$ cat config.mk
export PLATFORM = asap7
export DESIGN_NAME = serial_multiplier_param
export DESIGN_NICKNAME = d
export VERILOG_FILES = /design/src/rtl/serial_multiplier_param.sv
export SDC_FILE = /design/constraint.sdc
export NUM_CORES = 1
export LEC_CHECK = 0
export ABC_AREA = 1
export BUFFER_PORTS_ARGS = -buffer_cell BUFx2_ASAP7_75t_R
export CORE_ASPECT_RATIO = 0.9
export CORE_MARGIN = 1
export CORE_UTILIZATION = 54
export CORNER = BC
export DETAILED_ROUTE_END_ITERATION = 8
export PLACE_DENSITY = 0.77
export SYNTH_ARGS = -nofsm -noshare
export SYNTH_HDL_FRONTEND = slang
export SYNTH_SLANG_ARGS = --single-unit
$ cat constraint.sdc
# times in ps, capacitances in fF
create_clock -name clk -period 300 [get_ports clk]
set_input_delay 15 -clock clk [delete_from_list [all_inputs] [get_ports clk]]
set_output_delay 15 -clock clk [all_outputs]
set_load 2 [all_outputs]
$ cat src/rtl/serial_multiplier_param.sv
// ---------------------------------------------------------------------------
// serial_multiplier_param
//
// Shift-and-add multiplier producing a 2*WIDTH-bit product from two WIDTH-bit
// operands, one bit of the multiplier per clock. Unsigned or two's-complement
// mode is chosen per operation. The operands and the mode are captured on the
// accepting edge. The result appears exactly WIDTH cycles later.
//
// Parameters
//   WIDTH      operand width in bits (>= 2)
//   SIGNED_EN  1: is_signed is honoured; 0: every operation is unsigned
//
// Ports
//   clk           in   rising-edge clock
//   reset         in   synchronous, active-high reset
//   Enable        in   start request, sampled only in IDLE or DONE
//   is_signed     in   1 = two's-complement operands (sampled with Enable)
//   multiplicant  in   operand M (sampled with Enable)
//   multiplier    in   operand Q (sampled with Enable)
//   product       out  result register, updated only on completion
//   busy          out  high while an operation runs
//   done          out  high from completion until next accepted start/reset
//   o_state       out  current FSM state (debug visibility)
//
// Handshake: a start is accepted on any rising edge where Enable=1 and busy=0
// (state IDLE or DONE). Enable while busy=1 is ignored and is not queued.
// ---------------------------------------------------------------------------
module serial_multiplier_param #(
  parameter int WIDTH     = 8,
  parameter bit SIGNED_EN = 1'b1
) (
  input  logic                 clk,
  input  logic                 reset,
  input  logic                 Enable,
  input  logic                 is_signed,
  input  logic [WIDTH-1:0]     multiplicant,
  input  logic [WIDTH-1:0]     multiplier,
  output logic [2*WIDTH-1:0]   product,
  output logic                 busy,
  output logic                 done,
  output logic [1:0]           o_state
);

  localparam int CW = (WIDTH > 2) ? $clog2(WIDTH) : 1;
  localparam logic [CW-1:0] LAST_CNT = CW'(WIDTH - 1);

  typedef enum logic [1:0] {
    ST_IDLE = 2'd0,
    ST_RUN  = 2'd1,
    ST_DONE = 2'd2
  } state_t;

  state_t            r_state;
  logic [WIDTH:0]    r_a;      // partial product, one guard bit
  logic [WIDTH-1:0]  r_q;      // multiplier bits, product low half shifts in
  logic [WIDTH-1:0]  r_m;      // latched multiplicand
  logic [CW-1:0]     r_count;
  logic              r_mode;   // 1 = signed operation

  logic              w_last;
  logic [WIDTH+1:0]  w_a_x;    // A extended by one bit to catch the carry/sign
  logic [WIDTH+1:0]  w_m_x;    // ext(M), widened to the same size
  logic [WIDTH+1:0]  w_sum;
  logic [WIDTH:0]    w_a_next;
  logic [WIDTH-1:0]  w_q_next;

  assign w_last = (r_count == LAST_CNT);

  // In signed mode both terms are sign-extended, so bit WIDTH+1 of the sum is
  // the true sign. In unsigned mode it is the carry-out. In either case it
  // is the bit that enters A's MSB on the right shift.
  assign w_a_x = {r_mode & r_a[WIDTH], r_a};
  assign w_m_x = {{2{r_mode & r_m[WIDTH-1]}}, r_m};

  always_comb begin
    w_sum = w_a_x;
    if (r_q[0]) begin
      // The multiplier MSB carries weight -2^(WIDTH-1) in two's complement,
      // so the final iteration subtracts instead of adding.
      if (w_last && r_mode) w_sum = w_a_x - w_m_x;
      else                  w_sum = w_a_x + w_m_x;
    end
  end

  assign w_a_next = w_sum[WIDTH+1:1];
  assign w_q_next = {w_sum[0], r_q[WIDTH-1:1]};

  assign o_state = r_state;

  always_ff @(posedge clk) begin
    if (reset) begin
      r_state <= ST_IDLE;
      r_a     <= '0;
      r_q     <= '0;
      r_m     <= '0;
      r_count <= '0;
      r_mode  <= 1'b0;
      product <= '0;
      busy    <= 1'b0;
      done    <= 1'b0;
    end else begin
      case (r_state)
        ST_IDLE, ST_DONE: begin
          if (Enable) begin
            r_m     <= multiplicant;
            r_q     <= multiplier;
            r_mode  <= is_signed & SIGNED_EN;
            r_a     <= '0;
            r_count <= '0;
            busy    <= 1'b1;
            done    <= 1'b0;
            r_state <= ST_RUN;
          end
        end
        ST_RUN: begin
          r_a     <= w_a_next;
          r_q     <= w_q_next;
          r_count <= r_count + CW'(1);
          if (w_last) begin
            product <= {w_a_next[WIDTH-1:0], w_q_next};
            busy    <= 1'b0;
            done    <= 1'b1;
            r_state <= ST_DONE;
          end
        end
        default: r_state <= ST_IDLE;
      endcase
    end
  end

endmodule

==> results of run 1 <==
==> state kept, by name, summed over array words and instances, names as in the netlist <==
register	cells
product	16
r_a	9
r_m	8
r_q	8
r_count	3
o_state	2
busy	1
done	1
r_mode	1
==> cell families (layout without fill, tap and decap cells) <==
group | Yosys count | after routing | share of synthesized area
AOI/OAI and AO/OA | 140 | 140 | 0.323
adders and majority gates | 1 | 1 | 0.00412
DFF | 49 | 49 | 0.289
and+or+nand+nor | 125 | 125 | 0.259
xor gates and xnor gates | 9 | 9 | 0.0292
buffers and inverters | 87 | 146 | 0.0960
==> final timing paths <==
check                start          end
max             r_count[0]       r_a[5]
min          multiplier[0]       r_q[0]
max reg2reg     r_count[0]       r_a[5]
min reg2reg    product[15]  product[15]
==> worst register-to-register path, stage by stage, from the launching register on <==
cell      delay (ps)
DFFHQNx1          51
NOR2x1            19
NAND2x1           19
NOR2x1            16
NAND2x1           15
AND2x2            19
FAx1              20
INVx1             17
AOI21x1           10
OAI21x1           14
NOR2x1            17
OR3x1             25
AOI21x1           13
OAI21x1           11
AOI21x1           11
==> power groups by stage <==
stage	Clock (mW)	Combinational [mW]	Sequential (mW)
after detailed placement	0	0.234	0.284
after global placement	0	0.231	0.283
after floorplan	0	0.218	0.277
after global routing	0.211	0.252	0.275
after CTS	0.204	0.240	0.274
final	0.203	0.241	0.274
==> cell usage in the layout, fill, tap and decap left out, drive strengths merged <==
cell type / count
BUF: 80
INV: 66
DFFHQN: 49
NAND2: 41
NOR2: 40
OAI21: 36
AOI21: 35
OA21: 21
AND2: 19
AO21: 18
NAND3: 12
AO22: 11
XOR2: 7
NOR3: 6
AO32: 6
OA211: 6
AND3: 5
AOI211: 4
OAI22: 3
XNOR2: 2
OR3: 1
OR4: 1
FA: 1
==> repair_timing <==
action | CTS | global route
setup buffers | 0 | 1
endpoints found under the setup margin | 0 | 6
hold endpoints to repair | 18 | 1
hold buffers | 21 | 1
gates resized for setup | 0 | 3
==> per-layer routing <==
metal,vias to the layer above,global-route usage
M2,1952,0.195
M4,34,0.0213
M5,0,0.0202
M3,140,0.184
M6,0,0
M1,1461,-
M7,-,0
==> synth_stat cells (4+ instances only) <==
master,number,area share
AOI21x1,35,0.082
AO21x1,18,0.032
NAND2x1,33,0.058
AND3x1,5,0.0088
NOR2x1,38,0.067
NAND2x2,8,0.024
NAND3x1,12,0.039
AO22x1,11,0.029
BUFx2,15,0.022
XOR2x2,7,0.023
AOI211x1,4,0.014
DFFHQNx1,49,0.29
OA211x2,6,0.014
OA21x2,21,0.043
NOR3x1,6,0.019
AND2x2,19,0.034
INVx1,63,0.056
AO32x1,6,0.014
OAI21x1,36,0.085
==> cell type report <==
cell class                 count  area [µm²]
sequential                    49        14.3
multi-input combinational    275        30.5
inverter                      66        2.96
timing repair buffer          72        5.50
clock buffer                   8        1.31
fill                         512        33.0
tap                           66        1.92
==> metrics by stage <==
stage | cells | instance area, µm² | hold WS, ps
6_report | 536 | 56.5 | 0.268
5_1_grt | 536 | 56.5 | 0.286
4_1_cts | 534 | 56.3 | 0.432
3_5_place_dp | 505 | 53.4 | 32.2
3_3_place_gp | 505 | 53.4 | 32.1
2_1_floorplan | 411 | 49.5 | 20.6
==> impl_metrics.ini, run 1 <==
[logic_synthesis]
synth_seq_area_share = 0.289
synth_area_per_cell_um2 = 0.120
syn-num-nets = 432
yosys_warnings = 1
async_flop_share = 0
syn_inst = 411
netlist_area_um2 = 49.5
ys_ff_latch = 49
ys.flop_type = DFFHQNx1
synth_cell_type_count = 30

[sta]
setup_slack_ps = 10.9
fmax_mhz = 3460
post-route-min-period_ps = 289
worst_clock_skew_ps = 5.04
finalSetupViolCount = 0
fin_crit_sh = 0.964
final-hold-violation-count = 0
finalSetupTns_ps = 0
slew_headroom = 0.676
slew_viol_final = 0
worst_slew_pin_slew_ps = 104
rsz0062_at_grt = yes

[global_route]
grt.overflow.total = 0
grt_pass1_wl_um = 1550
grt_pass1_vias = 3484
track_usage = 0.0870
grt_max_degree = 25

[layout]
post-route-util = 0.631
final_nets = 490
diodes = 0
layout-drive-gt1-share = 0.319
area_growth_pct = 14.1

[power_and_ir_drop]
power_density_nw_per_um2 = 12700
p_comb_frac = 0.336
totalPowerFinal_mw = 0.719
switching_share = 0.337
ir_worst_vdd_mv = 5.35
clockPowerShare = 0.282
p_switching_mw = 0.243
p_leak_nw = 34.9
p_seq_frac = 0.382
intPower_mw = 0.476

[hold_path]
hold_path_depth = 4
min-delay-path-class = primary input to register

[clock_network]
clk_pin_slew_ps = 36
numCtsBuffers = 5
clk_latency_ps = 44
htreeDepth = 2
clockRootBuffer = BUFx2
cts_tree = done
clock_path_buffers = 2
cts.sinks = 49

[detailed_routing]
drtPass1Iterations = 2
wl_m3_um = 469
top_layer = M5
wl_m4_um = 59
routed-via-count = 3587
wl_um = 928
dr.first_iter.drc_count = 67
routedWlPerCell_um = 1.73
vias_per_cell = 6.69
drc = 0
route.layer.m2.wl_um = 370
ant_nets = 0

[critical_path]
worstSetupStartpointType = register
path_max_fanout = 4
cpPeakStageDelay_ps = 51
r2r_setup_slack_ps = 11
cpMaxStageDelayCell = DFFHQNx1
worstPathCellList = NOR2x1, NAND2x1, NOR2x1, NAND2x1, AND2x2, FAx1, INVx1, AOI21x1, OAI21x1, NOR2x1, OR3x1, AOI21x1, OAI21x1, AOI21x1
cp.required_ps = 332
worstRegToRegCells = 14
cp_num_buf_inv = 1
path_depth = 14
crit_type = register to register
end_kind = register
cp_top_family = simple AND/OR/NAND/NOR gates
arrival_ps = 321

[outcome]
status = finished, final reports clean

[floorplanning]
dieArea_um2 = 134
start_util = 0.553
core_um2 = 89.5
dieHeight_um = 11.1
top_level_ports = 40
die_x_um = 12.1
rows = 33

[placed_design]
hpwl_um = 729
dp_slack_ps = 16.0
placement.io_buffers = 39
gp_congestion = 0.536

[job]
drv_cap = 0
(Power assumes the default switching activity.)
==> run 2, diff against run 1 <==
Settings changed: PLACE_DENSITY 0.77 to 0.87.
==> run 2 against run 1 <==
First-iteration DRC count increased by 1.5%; register-to-register slack barely moved; critical path type unchanged; power fell by 3.2%; sequential share of layout area barely moved; maximum frequency rose by 0.49%; utilization down 0.18 points; critical path depth decreased by 1; clock skew about the same; non-clock buffer count unchanged.
==> impl_metrics.ini, run 2 (synthesis gave the netlist of run 1 again) <==
[critical_path]
arrival_ps = 319
cp.required_ps = 331
worstRegToRegCells = 13
crit_type = register to register
r2r_start = r_count[0]
end_kind = register
r2r_setup_slack_ps = 12
path_max_fanout = 11
worstSetupStartpointType = register
rr_endpoint = r_a[4]

[global_route]
grt_max_degree = 25
grt_pass1_wl_um = 1490
track_usage = 0.0825
grt_pass1_vias = 3365
grt.overflow.total = 0

[detailed_routing]
dr.first_iter.drc_count = 68
wl_um = 885
routedWlPerCell_um = 1.65
drc = 0
vias_per_cell = 6.72
top_layer = M5
drtPass1Iterations = 4
ant_nets = 0
routed-via-count = 3600
route.layer.m2.wl_um = 355
wl_m3_um = 430
wl_m4_um = 75

[layout]
most-common-layout-cells = BUFx2 (67), INVx1 (63), DFFHQNx1 (48)
layout-drive-gt1-share = 0.317
reg.largest.list = product x16, r_a x9
final_nets = 490
diodes = 0
final_common_cell = BUFx2
largest_reg_flops = 16
fin_cells = 536
top_register = product
area_growth_pct = 13.8

[clock_network]
numCtsBuffers = 5
cts.sinks = 49
clock_path_buffers = 2
cts_tree = done
clk_latency_ps = 43
htreeDepth = 2
clk_pin_slew_ps = 35
clockRootBuffer = BUFx2

[power_and_ir_drop]
clockPowerShare = 0.259
power_density_nw_per_um2 = 12400
p_comb_frac = 0.347
switching_share = 0.347
intPower_mw = 0.454
ir_worst_vdd_mv = 5.28
p_leak_nw = 34.6
p_seq_frac = 0.394
p_switching_mw = 0.241

[floorplanning]
dieArea_um2 = 134
core_um2 = 89.5
top_level_ports = 40
start_util = 0.553
rows = 33
dieHeight_um = 11.1
die_x_um = 12.1

[hold_path]
hold_path_depth = 4
min-delay-path-class = primary input to register
min-delay-start = multiplier[0]
hold_end = r_q[0]

[sta]
slew_headroom = 0.693
post-route-min-period_ps = 288
final-hold-violation-count = 0
slew_viol_final = 0
setup_slack_ps = 12.3
fmax_mhz = 3480
rsz0062_at_grt = no
fin_crit_sh = 0.959
worst_clock_skew_ps = 5.08
finalSetupTns_ps = 0
worst_slew_pin_slew_ps = 98.1
finalSetupViolCount = 0

[placed_design]
gp_congestion = 0.571
placement.io_buffers = 39
hpwl_um = 727
dp_slack_ps = 19.6
dp_cells = 505

[outcome]
status = finished, final reports clean

[job]
drv_cap = 0
[run 2: cell types whose count changed in the layout (fill, tap and decap cells not counted)]
cell	previous run	this run
BUFx24	2	1
INVx6	0	1
BUFx6f	1	2
DFFHQNx1	47	48
BUFx3	9	8
DFFHQNx2	2	1
BUFx12	0	1
BUFx4f	1	0
[run 2: worst max-delay path: stages, from the launching register on]
cell	delay, ps
DFFHQNx1	52
NOR2x1	20
NAND2x1	19
NOR2x1	13
BUFx3	26
NOR3x1	13
OAI21x1	18
NAND2x2	19
NOR2x1	11
AOI21x1	17
XOR2x2	28
AO21x1	16
NAND2x1	9
AOI21x1	10
[run 2: worst max-delay path by stage]
stage                from           to  slack, ps  depth (start not counted)
2_1_floorplan  r_count[0]       r_a[5]          8                         15
3_3_place_gp   r_count[0]  product[12]         23                         12
3_5_place_dp   r_count[0]  product[12]         20                         12
4_1_cts            r_m[1]       r_a[6]         12                         15
5_1_grt        r_count[0]       r_a[4]        0.9                         13
6_report       r_count[0]       r_a[4]         12                         13
[run 2: final cells by class]
class,count,area [µm²]
Inverter,66,2.96
Clock buffer,7,1.04
Clock inverter,1,0.117
Fill cell,448,33.2
Multi-Input combinational cell,275,30.5
Tap cell,66,1.92
Timing Repair Buffer,72,5.51
Sequential cell,49,14.3
[run 2: repair_timing]
action / 4_1_cts / 5_1_grt
hold buffers: 20 / 3
setup buffers: 0 / 0
resized for setup: 0 / 1
hold endpoints to repair: 18 / 3
endpoints found under the setup margin: 0 / 1
[run 2: power groups by stage]
stage | registers, mW | logic [mW] | clock network, mW
finish | 0.274 | 0.242 | 0.180
CTS | 0.274 | 0.241 | 0.181
global placement | 0.283 | 0.232 | 0
global route | 0.275 | 0.252 | 0.187
floorplan | 0.277 | 0.218 | 0
detailed placement | 0.283 | 0.235 | 0
[run 2: metal layers]
metal / up-vias / global-route usage
M6: 0 / 0
M3: 178 / 0.168
M1: 1461 / -
M4: 32 / 0.0171
M5: 0 / 0.0137
M7: - / 0
M2: 1929 / 0.199
[run 2: metrics by stage]
step	instance area [µm²]	total power, mW	hold slack (ps)	util
2_1_floorplan	49.5	0.495	20.6	-
3_3_place_gp	53.5	0.515	32.1	0.598
3_5_place_dp	53.5	0.518	32.2	0.598
4_1_cts	56.1	0.696	0.934	0.627
5_1_grt	56.3	0.714	1.84	0.629
6_report	56.3	0.696	2.94	0.629
